[config.mk]
export PLATFORM = ihp-sg13g2
export DESIGN_NAME = user_tlp_req_ctrl
export DESIGN_NICKNAME = d
export VERILOG_FILES = /design/src/rtl/user_tlp_req_ctrl.sv
export SDC_FILE = /design/constraint.sdc
export NUM_CORES = 1
export LEC_CHECK = 0
export ABC_AREA = 0
export BUFFER_PORTS_ARGS = -buffer_cell sg13g2_buf_2
export CELL_PAD_IN_SITES_DETAIL_PLACEMENT = 1
export CELL_PAD_IN_SITES_GLOBAL_PLACEMENT = 1
export CORE_ASPECT_RATIO = 0.9
export CORE_MARGIN = 25
export CORE_UTILIZATION = 55
export DETAILED_ROUTE_END_ITERATION = 16
export PLACE_DENSITY_LB_ADDON = 0.1
export SKIP_LAST_GASP = 1
export SLEW_MARGIN = 20
export SYNTH_ARGS = -nofsm -noshare
export SYNTH_HDL_FRONTEND = slang
export SYNTH_SLANG_ARGS = --single-unit
[constraint.sdc]
create_clock -name user_clk -period 3.4 [get_ports user_clk]
set_clock_uncertainty 0.05 [all_clocks]
set_input_delay 0.34 -clock user_clk [delete_from_list [all_inputs] [get_ports user_clk]]
set_output_delay 0.34 -clock user_clk [all_outputs]
set_load 0.005 [all_outputs]
[src/rtl/user_tlp_req_ctrl.sv]
// Request front end for a PCIe TLP encoder: queues user requests, allocates
// read tags, issues one TLP at a time and tracks read completions.
module user_tlp_req_ctrl #(
  parameter int unsigned FIFO_DEPTH = 4,
  parameter int unsigned NUM_TAGS   = 32
) (
  input  logic         user_clk,
  input  logic         reset_n,
  input  logic         req_valid,
  output logic         req_ready,
  input  logic [2:0]   req_type,
  input  logic [63:0]  req_addr,
  input  logic [127:0] req_data,
  input  logic [10:0]  req_length,
  output logic [2:0]   tx_type,
  output logic [7:0]   tx_tag,
  output logic [63:0]  tx_addr,
  output logic [127:0] tx_data,
  output logic [10:0]  tx_length,
  output logic         tx_start,
  input  logic         tx_done,
  input  logic         cpl_valid,
  input  logic [7:0]   cpl_tag,
  output logic [8:0]   rd_outstanding,
  output logic         err_unsup,
  output logic         err_spur_cpl
);

  localparam int unsigned AW = $clog2(FIFO_DEPTH);

  typedef struct packed {
    logic [2:0]   typ;
    logic [63:0]  addr;
    logic [127:0] data;
    logic [10:0]  len;
  } req_t;

  typedef enum logic [1:0] {
    IDLE,
    ISSUE,
    WAIT
  } state_e;

  state_e                state_q, state_d;
  logic [AW-1:0]         wr_ptr_q, wr_ptr_d;
  logic [AW-1:0]         rd_ptr_q, rd_ptr_d;
  logic [AW:0]           count_q, count_d;
  logic [NUM_TAGS-1:0]   tag_busy_q, tag_busy_d;
  logic [8:0]            rd_cnt_q, rd_cnt_d;
  logic [2:0]            tx_type_q, tx_type_d;
  logic [7:0]            tx_tag_q, tx_tag_d;
  logic [63:0]           tx_addr_q, tx_addr_d;
  logic [127:0]          tx_data_q, tx_data_d;
  logic [10:0]           tx_length_q, tx_length_d;
  logic                  tx_start_q, tx_start_d;
  logic                  err_unsup_q, err_unsup_d;
  logic                  err_spur_q, err_spur_d;

  req_t                  mem_q [FIFO_DEPTH];
  req_t                  req_in;
  req_t                  head;
  logic                  full, empty, push, pop;
  logic                  head_rd, head_wr;
  logic                  free_found;
  logic [7:0]            free_idx;
  logic                  alloc;
  logic                  rel_hit;
  logic [NUM_TAGS-1:0]   rel_vec, alloc_vec;

  assign req_in    = '{typ: req_type, addr: req_addr, data: req_data, len: req_length};
  assign full      = (count_q == (AW+1)'(FIFO_DEPTH));
  assign empty     = (count_q == '0);
  assign req_ready = ~full;
  assign push      = req_valid & ~full;
  assign head      = mem_q[rd_ptr_q];
  assign head_rd   = ~head.typ[2] & ~head.typ[0];
  assign head_wr   = ~head.typ[2] &  head.typ[0];

  always_ff @(posedge user_clk) begin
    if (push) begin
      mem_q[wr_ptr_q] <= req_in;
    end
  end

  // Scan downwards so the last hit, i.e. the lowest free index, wins.
  always_comb begin
    free_found = 1'b0;
    free_idx   = '0;
    for (int unsigned i = NUM_TAGS; i > 0; i--) begin
      if (!tag_busy_q[i-1]) begin
        free_found = 1'b1;
        free_idx   = 8'(i - 1);
      end
    end
  end

  always_comb begin
    rel_hit = 1'b0;
    rel_vec = '0;
    for (int unsigned i = 0; i < NUM_TAGS; i++) begin
      if (cpl_valid && (cpl_tag == 8'(i)) && tag_busy_q[i]) begin
        rel_hit    = 1'b1;
        rel_vec[i] = 1'b1;
      end
    end
  end

  always_comb begin
    state_d     = state_q;
    tx_type_d   = tx_type_q;
    tx_tag_d    = tx_tag_q;
    tx_addr_d   = tx_addr_q;
    tx_data_d   = tx_data_q;
    tx_length_d = tx_length_q;
    tx_start_d  = 1'b0;
    err_unsup_d = 1'b0;
    pop         = 1'b0;
    alloc       = 1'b0;
    unique case (state_q)
      IDLE: begin
        if (!empty) begin
          if (head_wr || (head_rd && free_found)) begin
            tx_type_d   = head.typ;
            tx_addr_d   = head.addr;
            tx_data_d   = head.data;
            tx_length_d = head.len;
            tx_tag_d    = head_rd ? free_idx : 8'h00;
            alloc       = head_rd;
            pop         = 1'b1;
            tx_start_d  = 1'b1;
            state_d     = ISSUE;
          end else if (!head_rd) begin
            pop         = 1'b1;
            err_unsup_d = 1'b1;
          end
        end
      end
      ISSUE: state_d = WAIT;
      WAIT: begin
        if (tx_done) begin
          state_d = IDLE;
        end
      end
      default: state_d = IDLE;
    endcase
  end

  always_comb begin
    wr_ptr_d = push ? wr_ptr_q + AW'(1) : wr_ptr_q;
    rd_ptr_d = pop  ? rd_ptr_q + AW'(1) : rd_ptr_q;
    unique case ({push, pop})
      2'b10:   count_d = count_q + (AW+1)'(1);
      2'b01:   count_d = count_q - (AW+1)'(1);
      default: count_d = count_q;
    endcase
    alloc_vec = '0;
    for (int unsigned i = 0; i < NUM_TAGS; i++) begin
      alloc_vec[i] = alloc && (free_idx == 8'(i));
    end
    // A released tag is busy, so it can never be the one allocated this cycle.
    tag_busy_d = (tag_busy_q | alloc_vec) & ~rel_vec;
    unique case ({alloc, rel_hit})
      2'b10:   rd_cnt_d = rd_cnt_q + 9'd1;
      2'b01:   rd_cnt_d = rd_cnt_q - 9'd1;
      default: rd_cnt_d = rd_cnt_q;
    endcase
    err_spur_d = cpl_valid & ~rel_hit;
  end

  always_ff @(posedge user_clk or negedge reset_n) begin
    if (!reset_n) begin
      state_q     <= IDLE;
      wr_ptr_q    <= '0;
      rd_ptr_q    <= '0;
      count_q     <= '0;
      tag_busy_q  <= '0;
      rd_cnt_q    <= '0;
      tx_type_q   <= '0;
      tx_tag_q    <= '0;
      tx_addr_q   <= '0;
      tx_data_q   <= '0;
      tx_length_q <= '0;
      tx_start_q  <= 1'b0;
      err_unsup_q <= 1'b0;
      err_spur_q  <= 1'b0;
    end else begin
      state_q     <= state_d;
      wr_ptr_q    <= wr_ptr_d;
      rd_ptr_q    <= rd_ptr_d;
      count_q     <= count_d;
      tag_busy_q  <= tag_busy_d;
      rd_cnt_q    <= rd_cnt_d;
      tx_type_q   <= tx_type_d;
      tx_tag_q    <= tx_tag_d;
      tx_addr_q   <= tx_addr_d;
      tx_data_q   <= tx_data_d;
      tx_length_q <= tx_length_d;
      tx_start_q  <= tx_start_d;
      err_unsup_q <= err_unsup_d;
      err_spur_q  <= err_spur_d;
    end
  end

  assign tx_type        = tx_type_q;
  assign tx_tag         = tx_tag_q;
  assign tx_addr        = tx_addr_q;
  assign tx_data        = tx_data_q;
  assign tx_length      = tx_length_q;
  assign tx_start       = tx_start_q;
  assign rd_outstanding = rd_cnt_q;
  assign err_unsup      = err_unsup_q;
  assign err_spur_cpl   = err_spur_q;

endmodule

# After elaboration in Yosys (flattened, before gate mapping)

Memories as Yosys holds them, arrays and structs flattened.
Index checks and enable logic that the tools add are counted.

Memories kept: 1
Bits in writable memories: 824
Output and inout bits: 227
Input port bits: 219
Register bits: 267

Memories:

| name  | depth | width | rd ports | clocked after Yosys merged registers in | wr ports | RTL line | RTL |
|---|---|---|---|---|---|---|---|
| mem_q | 4     | 206   | 1        | 0                                       | 1        | 59       | `req_t mem_q [FIFO_DEPTH];` |

Bitwise operators: 12
Add/subtract/negate cells: 6
Eq/ne operators: 72
Reduce and logical (&&, ||, !) cells: 106
Mux-type cells: 149

Operator list:

| cell                                                                   | number |
|---|---|
| 8-bit by 5-bit equality test with 1-bit output (second input constant) | 32 |
| 8-bit 2-to-1 mux                                                       | 32 |
| 8-bit by 4-bit equality test with 1-bit output (second input constant) | 16 |
| 1-bit 2-to-1 mux                                                       | 110 |
| 1-bit logical AND                                                      | 97 |
| 8-bit by 3-bit equality test with 1-bit output (second input constant) | 8 |
| 32-bit bitwise AND                                                     | 1 |
| 8-bit by 2-bit equality test with 1-bit output (second input constant) | 4 |
| 32-bit inverter                                                        | 1 |
| 32-bit bitwise OR                                                      | 1 |
| 9-bit case mux with 2 select lines                                     | 1 |
| 8-bit by 1-bit equality test with 1-bit output (second input constant) | 2 |
| 8-bit logical NOT                                                      | 2 |
| 9-bit by 1-bit adder with 9-bit output (second input constant)         | 1 |
| 9-bit by 1-bit subtractor with 9-bit output (second input constant)    | 1 |
| 2-bit by 1-bit equality test with 1-bit output (second input constant) | 3 |
| 2-bit equality test (second input constant)                            | 3 |
| 2-bit 2-to-1 mux                                                       | 3 |
| 2-bit != test (second input constant)                                  | 3 |
| 2-bit case mux with 3 select lines                                     | 1 |
| 3-bit case mux with 2 select lines                                     | 1 |
| 3-bit AND reduction                                                    | 2 |
| 5-bit 2-to-1 mux                                                       | 1 |
| 1-bit inverter                                                         | 5 |
| other kinds (9)                                                        | 14 |

# Depth between registers and ports, before layout

Gate-level depths: netlist of run 1.

Depth in word-level cells: 40
Mapped depth: 12
Mapped depth without buffers: 7

# Worst setup path before layout of run 1

Ideal clock, no wire load.

Kind: input -> register
Start: in cpl_tag[1]
End: reg rd_cnt_q[7], in the netlist rd_outstanding[7]
Slack: 1671 ps
Cell stages on the path: 11
Arrival time: 1542 ps
Setup time: 138 ps
Cells stage by stage: buf_8 nor2b_1 buf_2 a221oi_1 a21o_1 a221oi_1 or3_1 buf_1 buf_4 nand3b_1 a221oi_1

Cells in the longest elaborated chain, start to end: 37

Ends and longest elaborated chain:

| what                                                                                  | RTL line | RTL |
|---|---|---|
| from (decl)                                                                           | 23       | `input logic [7:0] cpl_tag,` |
| 8-bit logical NOT                                                                     | 101      | `if (cpl_valid && (cpl_tag == 8'(i)) && tag_busy_q[i]) begin` |
| 1-bit logical AND (2 in series)                                                       | 101      |  |
| 1-bit 2-to-1 mux (31 in series)                                                       | 101      |  |
| 1-bit 2-to-1 mux *                                                                    | 101      |  |
| 2-bit by 1-bit equality test with 1-bit output or 2-bit equality test (tied branches) | 162      | `unique case ({alloc, rel_hit})` |
| 9-bit case mux with 2 select lines or 2-bit nonzero test (tied branches)              | n/a      |  |
| to (signal assigned)                                                                  | 192      | `rd_cnt_q <= rd_cnt_d;` |
| to (decl)                                                                             | 49       | `logic [8:0] rd_cnt_q, rd_cnt_d;` |

Every way passes the cells marked *; elsewhere a longest branch is shown, timed or not.
A chain may end at the register's enable or synchronous reset.

# Worst setup path after layout of run 1

Start: reg rd_ptr_q[0]
End: reg tx_addr_q[8], in the netlist tx_addr[8]

Cells in the longest elaborated chain, start to end: 6

Ends and longest elaborated chain:

| what                              | RTL line | RTL |
|---|---|---|
| from (decl)                       | 46       | `logic [AW-1:0] rd_ptr_q, rd_ptr_d;` |
| from (signal assigned)            | 189      | `rd_ptr_q <= rd_ptr_d;` |
| memory 4 x 206 bit *              | n/a      |  |
| 1-bit inverter (on tied branches) | 76, 77   |  |
| 1-bit bitwise AND                 | 76       | `assign head_rd = ~head.typ[2] & ~head.typ[0];` |
| 1-bit logical AND                 | 122      | `if (head_wr \|\| (head_rd && free_found)) begin` |
| 1-bit logical OR                  | 122      |  |
| 3-bit AND reduction (no line)     | n/a      |  |
| to (signal assigned)              | 195      | `tx_addr_q <= tx_addr_d;` |
| to (decl)                         | 52       | `logic [63:0] tx_addr_q, tx_addr_d;` |

Marked as above.

==> results.txt, run 1 <==
- Number of filler cells placed in the layout: 7,710
- Metal2 is the most crowded layer.
* Area taken by multi-input logic gates: 29,900 µm²
* Actual transition at the worst max-transition pin: 0.693 ns
* Post-CTS resize count: 0
- Antenna violation net count after detailed routing: 0
* Max clock buf depth: 4
- Num CTS Buffers: 185
- DRT Wirelength: 170,000 µm
- Share of power burned in combinational logic: 0.265
- The worst setup path is launched from a flop.
- Minimum period implied by the final worst setup slack: 2.64 ns
* Non-Filler Cell Area, Final: 105,000 µm²
- Average detailed-routed wire length per instance: 37.8 µm
* Hold Path Class: in -> reg
* Crit. End Element: flop
- The startpoint identified for the worst hold timing path is req_addr[29].
- Across the whole layout, storage elements account for 53,300 µm².
- Of the total power, the share spent switching nets is 0.215.
- After synthesis, the share of cell area in mux cells is 0.312.
- Length in cells of the worst reg-to-reg path: 7
- The endpoint identified for the worst register-to-register timing path is tx_addr[8].
- By area, the combinational part of the netlist is dominated by multiplexers.
* Power per cell area: 529 nW/µm²
- Final period util: 0.777
- Counting instances, the worst hold path has a depth of 2.
* DPL Wire Length: 127,000 µm
- Setup repair after global routing left no endpoint under its margin.
- The core region is 154,000 µm².
- In this run the number of H-tree levels came out at 5.
- TritonCTS built the clock tree.
* Sequential share of power: 0.516
- In the global route stage, Metal2 resource usage came out at 0.262.
- Number of clock sinks: 1,088
- Post-synthesis cell area: 85,900 µm²
* Die extent in y: 425 µm
- Overall power consumption: 55.7 mW
- Cell variety after synth: 38
- The via count of the first global-routing pass came to 30,600.
- Placement-stage cell area: 95,800 µm²
- Of the total synthesized cell area, the portion taken by XOR and XNOR cells is 0.00254.
- In the synthesized netlist, the number of instances is 2,925.
* Flip-flop and latch count after synthesis: 1,088
- Of the post-synthesis cell area, the dominant cell type holds 0.621.
* Routing usage on Metal3: 0.173
- Max-cap violation count: 0
- After detailed routing, the number of remaining DRC violations is 0.
- Most used cells in the layout excluding fill and tap cells: sg13g2_dfrbpq_1, sg13g2_mux2_1, sg13g2_tiehi
* Minimum setup slack in the final design: 0.759 ns
- In this design, the critical path's most frequently occurring cell is sg13g2_buf_1.
- Clock-pin slew of the registers on the worst-case setup and hold paths: 0.03 ns
- WS Path Type: reg -> reg
- For the worst setup path, the data required time is 3.64 ns.
- Row generation in the floorplan step produced 98 rows.
* Leading post-synthesis cells by cell area: sg13g2_dfrbpq_1, sg13g2_mux2_1, sg13g2_mux4_1
- The die covers 198,000 µm².
- Overflow left after global routing: 0
- Effective utilization at floorplan: 0.558
- At the end of the flow, the number of nets in the layout was 4,720.
- Syn-to-layout area delta: 22.7%
- Arrival time at the worst endpoint: 2.88 ns
- Clock latency on the worst-skew pair: 0.42 ns
- Metal4 usage: 0.000477
* Outcome: finished, violations left
* Initial DRT Pass Iterations: 4
* CTS Root Buffer Type: sg13g2_buf_16
* Final weighted congestion in routability-driven placement: 0.543
- Die X-Extent: 467 µm
- Walking the worst path, the cells encountered are buf_1 > buf_1 > buf_1 > buf_1 > buf_1 > mux4_1 > mux2_1.
- Crit-path max cell delay: 0.39 ns
* Peak supply drop: 0.0102 V
* Library cell occupying the most area in the post-synthesis netlist: sg13g2_dfrbpq_1
- Leaving out fill and tap cells, the most frequent cell in the layout is sg13g2_dfrbpq_1.
- The final reports fail on fanout limit.
- Of the total synthesized cell area, the portion taken by AND, OR, NAND and NOR gates is 0.0218.
- Overall Global Routing Usage: 0.107
- The first global-routing pass estimated 247,000 µm of wire.
- Max FO, Critical Path: 8
- Complex-gate fraction of the synthesized area: 0.0124
- Port buffering added 442 buffers.
- The total count of hold-check failures in the final report is 0.
* Pin count of the biggest net entering global routing: 17
* Max-slew headroom: 0.724
- The detailed router finished its first iteration with 1,102 violations.
- Vias: 27,000
* Antenna fix cells: 0
- The total count of max-transition violations in the final report is 0.
- Initial antenna violation count: 0
- Before CTS, the worst setup slack after placement is 0.719 ns.
- Post-synthesis sequential area ratio: 0.621
- Leak Pwr: 3510 nW
- Among all stages on the critical path, the largest delay is contributed by sg13g2_buf_1.
- For this design the top-level I/O count stands at 446.
- Number of max-fanout violations in the final report: 1
- Net Sw Power: 12.0 mW
- Setup violations remaining at the end of the flow were counted as 0.
- Reg2reg setup slack: 0.76 ns
- Maximum achievable frequency: 379 MHz
- Fraction of layout cells with a size suffix above 1: 0.150
- Destination of the worst hold path: mem_q[1][168]
- For this floorplan the total number of well-tap instances is 0.
- Number of warnings issued by yosys: 1
- Dividing the synthesized area by the synthesized cell count gives 29.4 µm².
- After routing, the total negative slack on setup checks comes to 0 ns.
* Startpoint of the worst register-to-register path: rd_ptr_q[0]
* Cell internal pwr: 43.7 mW
- Vias per cell: 6.00
- Clock group share of total power: 0.219
==> power groups by stage <==
stage | combinational, mW | clock (mW) | sequential [mW]
2_1_floorplan | 11.5 | 0 | 27.7
3_3_place_gp | 14.3 | 0 | 28.7
3_5_place_dp | 14.7 | 0 | 28.8
4_1_cts | 14.8 | 12.3 | 28.8
5_1_grt | 15.9 | 12.8 | 29.3
6_report | 14.7 | 12.2 | 28.8
==> registers in the layout, summed over array words and instances, names as in the netlist <==
signal / flops
tx_addr: 64
err_spur_cpl: 1
tx_tag: 5
tag_busy_q: 32
state_q: 2
tx_data: 128
err_unsup: 1
mem_q: 824
rd_ptr_q: 2
wr_ptr_q: 2
rd_outstanding: 9
tx_type: 3
count_q: 3
tx_length: 11
tx_start: 1
==> layer usage <==
metal / part of all wire / wire, µm / up-vias
Metal5: 0 / 0 / -
Metal4: 0.0065 / 1110 / 0
Metal3: 0.44 / 74800 / 139
Metal2: 0.55 / 94600 / 12700
Metal1: - / - / 14200
==> how the worst max path moves through the flow <==
stage                        endpoint  cells past startpoint  slack (ns)   startpoint
floorplan           rd_outstanding[7]                     11        1.67   cpl_tag[1]
global placement          tx_addr[28]                      7        0.81  rd_ptr_q[0]
detailed placement        tx_addr[13]                      7        0.72  rd_ptr_q[0]
CTS                       tx_addr[13]                      7        0.69  rd_ptr_q[0]
global route              tx_addr[13]                      7        0.55  rd_ptr_q[0]
finish                     tx_addr[8]                      7        0.76  rd_ptr_q[0]
==> area by class of cell <==
| cell class | instances | area share |
|---|---|---|
| Inverter | 30 | 0.00157 |
| Clock buffer | 193 | 0.0831 |
| Tie cell | 827 | 0.0569 |
| Timing Repair Buffer | 808 | 0.0687 |
| Multi-Input combinational cell | 1561 | 0.284 |
| Sequential cell | 1088 | 0.506 |
==> synth_stat cells <==
master and count:
sg13g2_a21o_1 14, sg13g2_tiehi 1, sg13g2_a22oi_1 16, sg13g2_buf_2 116
sg13g2_o21ai_1 36, sg13g2_buf_1 88, sg13g2_inv_2 1, sg13g2_or2_1 6
sg13g2_and3_1 4, sg13g2_and2_1 23, sg13g2_tielo 1, sg13g2_nor3_1 11
sg13g2_dfrbpq_1 1088, sg13g2_buf_4 20, sg13g2_a221oi_1 8, sg13g2_inv_1 29
sg13g2_nand4_1 12, sg13g2_buf_8 19, sg13g2_a21oi_1 27, sg13g2_mux2_1 1039
sg13g2_xnor2_1 12, sg13g2_nor3_2 4, sg13g2_and4_1 3, sg13g2_nor2b_2 1
sg13g2_nand2_1 36, sg13g2_nand3b_1 11, sg13g2_nor4_2 5, sg13g2_nor2_1 35
sg13g2_a21oi_2 2, sg13g2_xor2_1 3, sg13g2_or3_1 6, sg13g2_nor4_1 4
sg13g2_mux4_1 208, sg13g2_nor2_2 2, sg13g2_nand2b_1 13, sg13g2_buf_16 1
sg13g2_nor2b_1 8, sg13g2_nand3_1 12
==> critical path: cells and delay by family, from the launching register on <==
kind,cells,cell delay (ns)
muxes,2,0.41
buffers and inverters,5,1.77
DFF,1,0.28
==> stage by stage <==
step,util,std cells,hold slack (ns)
after floorplan,-,3750,0.213
after global placement,0.622,4262,0.227
after detailed placement,0.622,4262,0.235
after CTS,0.679,4457,0.00291
after global routing,0.684,4507,0.00146
final,0.684,4507,0.0979
==> timing repair <==
item,CTS,global route
hold buffers,2,50
endpoints found under the hold margin,3,146
setup buffers,0,0
==> logic make-up after synthesis <==
group                     Yosys count
muxes                            1247
DFF                              1088
buffers and inverters             274
and+or+nand+nor                   196
AOI/OAI and AO/OA                 103
xor gates and xnor gates           15
other                               2
Note: power is estimated with default switching activity, not from simulation.
==> run 2: changes to the inputs <==
Settings changed: CORE_UTILIZATION 55 to 46.
Clock period 3.4 ns to 2.2 ns, I/O delays scaled along.
==> run 2 against run 1 <==
Compared with the run above:
- the run still ends with fanout limit unresolved
- sequential share of layout area shrank 1.5 points
- clock power grew 55%
- maximum frequency grew 32%
- critical endpoint is now rd_outstanding[7]
- clock-buffer cell count unchanged
- total power grew 55%
- hold slack improved by 0.010 ns
==> results.txt, run 2 (same netlist as run 1, synthesis figures left out) <==
* Number of cells after detailed placement: 4,296 (+0.80%)
- The slew at the pin closest to its max-slew limit was 0.480 ns (-0.213 ns).
- WS Path Type: reg -> reg
- The top cell types in the final layout, fill and taps aside, are sg13g2_dfrbpq_1, sg13g2_mux2_1, sg13g2_tiehi.
- Average detailed-routed wire length per instance: 36.3 µm (-4.1%)
- The post-route minimum period came to 2.00 ns (-0.642 ns).
- Maximum achievable frequency: 500 MHz (+32%)
* Maximum level of the CTS H-tree: 5 (unchanged)
- The wire length of the first global-routing pass is 253,000 µm (+2.3%).
- DRT Wirelength: 171,000 µm (about the same)
- The worst register-to-register path ends at rd_outstanding[7].
* Clock-pin slew of the registers on the worst-case setup and hold paths: 0.02 ns (about the same)
* Max-slew headroom: 0.809 (+0.0851)
- Peak supply drop: 0.0148 V (+46%)
- Post-CTS resize count: 0 (unchanged)
- The global-route congestion overflow total is 0 (unchanged).
* Syn-to-layout area delta: 26.4%
- TNS Setup: 0 ns (unchanged)
* Die extent in y: 460 µm (+8.2%)
- The post-layout instance count excluding filler cells was 4,704 (+4.4%).
- The register with the most flip-flops in the final layout is mem_q.
- The run finished, with violations left.
- Num CTS Buffers: 185 (unchanged)
- Die X-Extent: 505 µm (+8.3%)
- Final Hold Vio Count: 0 (unchanged)
- Number of clock sinks: 1,088 (unchanged)
- The power after layout came to 86.2 mW (+55%).
- Hold Path Class: in -> reg
- Failing checks: fanout limit
* Net total in the final layout: 4,911 (+4.0%)
- TritonCTS built the clock tree.
- Max FO, Critical Path: 7 (-1)
* I/O pins: 446 (unchanged)
* Max clock buf depth: 4 (unchanged)
- Setup repair after global routing left no endpoint under its margin.
* Worst hold path startpoint: req_valid
* Number of rows in the core area: 108 (+10%)
* Most frequent standard cell in the layout excluding fill and tap cells: sg13g2_dfrbpq_1
- The via density per instance came to 5.78 (-3.6%).
- The number of vias after detailed routing came to 27,200 (+0.59%).
- Number of max-fanout violations in the final report: 2 (+1)
- TAP cells: 0 (unchanged)
* Overall Global Routing Usage: 0.0935 (-0.0135)
* Power per cell area: 794 nW/µm² (+50%)
- Drt first-iter violations: 910 (-17%)
- The post-route DRC violation count is 0 (unchanged).
* Arrival time at the worst endpoint: 2.22 ns (-0.66 ns)
- Crit. End Element: flop
- The number of antenna violations at the first check in global routing came to 0 (unchanged).
- The count of cells along the worst register-to-register path is 8 (+1).
- The insertion delay of the later-clocked pin in the worst-skew pair was 0.41 ns (about the same).
- The worst hold path depth was 3 (+1).
* Critical path required time: 2.42 ns (-1.22 ns)
- Max-cap violation count: 0 (unchanged)
- The port buffer count was 442 (unchanged).
- The area of the die is 232,000 µm² (+17%).
* Number of global-route vias before repair: 31,800 (+3.7%)
- The share of cells above drive strength 1 came to 0.160 (+0.0105).
* Destination of the worst hold path: wr_ptr_q[0]
* Initial DRT Pass Iterations: 5 (+1)
- Antenna violation net count after detailed routing: 0 (unchanged)
* DPL Wire Length: 130,000 µm (+2.7%)
- Critical path launch point type: flop
- The total count of max-transition violations in the final report is 0 (unchanged).
* Leak Pwr: 5360 nW (+53%)
* # setup viols final: 0 (unchanged)
* Final period util: 0.909 (+0.132)
- The pin count of the biggest net entering global routing is 17 (unchanged).
- Startpoint of the worst register-to-register path: tag_busy_q[16]
- The initial core utilization is 0.463 (-0.0949).
* Reg2reg setup slack: 0.20 ns (-0.56 ns)
- The placeable core region came to 186,000 µm² (+21%).
- Post-CTS setup buffer count: 0 (unchanged)
* Flip-flop count of the largest register after layout: 824 (unchanged)
- CTS Root Buffer Type: sg13g2_buf_16
- The final RePlAce weighted congestion was 0.526 (-3.2%).
## run 2: worst max path at each step
stage / from / to / slack (ns)
after floorplan: cpl_tag[1] / rd_outstanding[7] / 0.59
after global placement: rd_ptr_q[0] / tx_data[122] / 0.20
after detailed placement: rd_ptr_q[0] / tx_data[10] / 0.19
after CTS: rd_ptr_q[0] / tx_data[106] / 0.16
after global routing: tag_busy_q[29] / rd_outstanding[7] / 0.01
final: tag_busy_q[16] / rd_outstanding[7] / 0.20
## run 2: where the power goes
group          switching (mW)  internal, mW  total, mW
logic                    8.33          14.7       23.0
registers                3.73          40.6       44.3
clock network            6.15          12.8       18.9
## run 2: what timing repair did
| action | in CTS | in global routing |
|---|---|---|
| hold buffers | 209 | 0 |
| setup endpoints to repair | 0 | 0 |
| hold endpoints to repair | 826 | 0 |
## run 2: worst max-delay path: stages, from the launching register on
cell	delay, ns
sg13g2_dfrbpq_1	0.25
sg13g2_nand4_1	0.26
sg13g2_nor4_2	0.26
sg13g2_buf_1	0.14
sg13g2_nand3_1	0.13
sg13g2_and2_1	0.23
sg13g2_nor4_2	0.24
sg13g2_nand3b_1	0.14
sg13g2_a221oi_1	0.16
## run 2: area by class of cell
cell class / instances / area, µm²
timing repair buffer: 999 / 10400
fill: 10000 / 77000
antenna: 6 / 32.7
multi-input combinational: 1561 / 29900
clock buffer: 193 / 8750
tie: 827 / 6000
sequential: 1088 / 53300
inverter: 30 / 165
## run 2: metal layers
layer	global-route usage	wire length [µm]	vias to the layer above
Metal3	0.158	78400	82
Metal1	-	-	14600
Metal4	0	479	0
Metal2	0.222	91700	12500
Metal5	0	0	-
## run 2: through the flow
stage | utilization | hold slack (ns) | setup WS (ns) | area, µm²
2_1_floorplan | - | 0.213 | 0.591 | 91900
3_3_place_gp | 0.519 | 0.214 | 0.201 | 96400
3_5_place_dp | 0.519 | 0.220 | 0.188 | 96400
4_1_cts | 0.585 | 0.0135 | 0.165 | 109000
5_1_grt | 0.585 | 0.00221 | 0.0124 | 109000
6_report | 0.585 | 0.108 | 0.201 | 109000
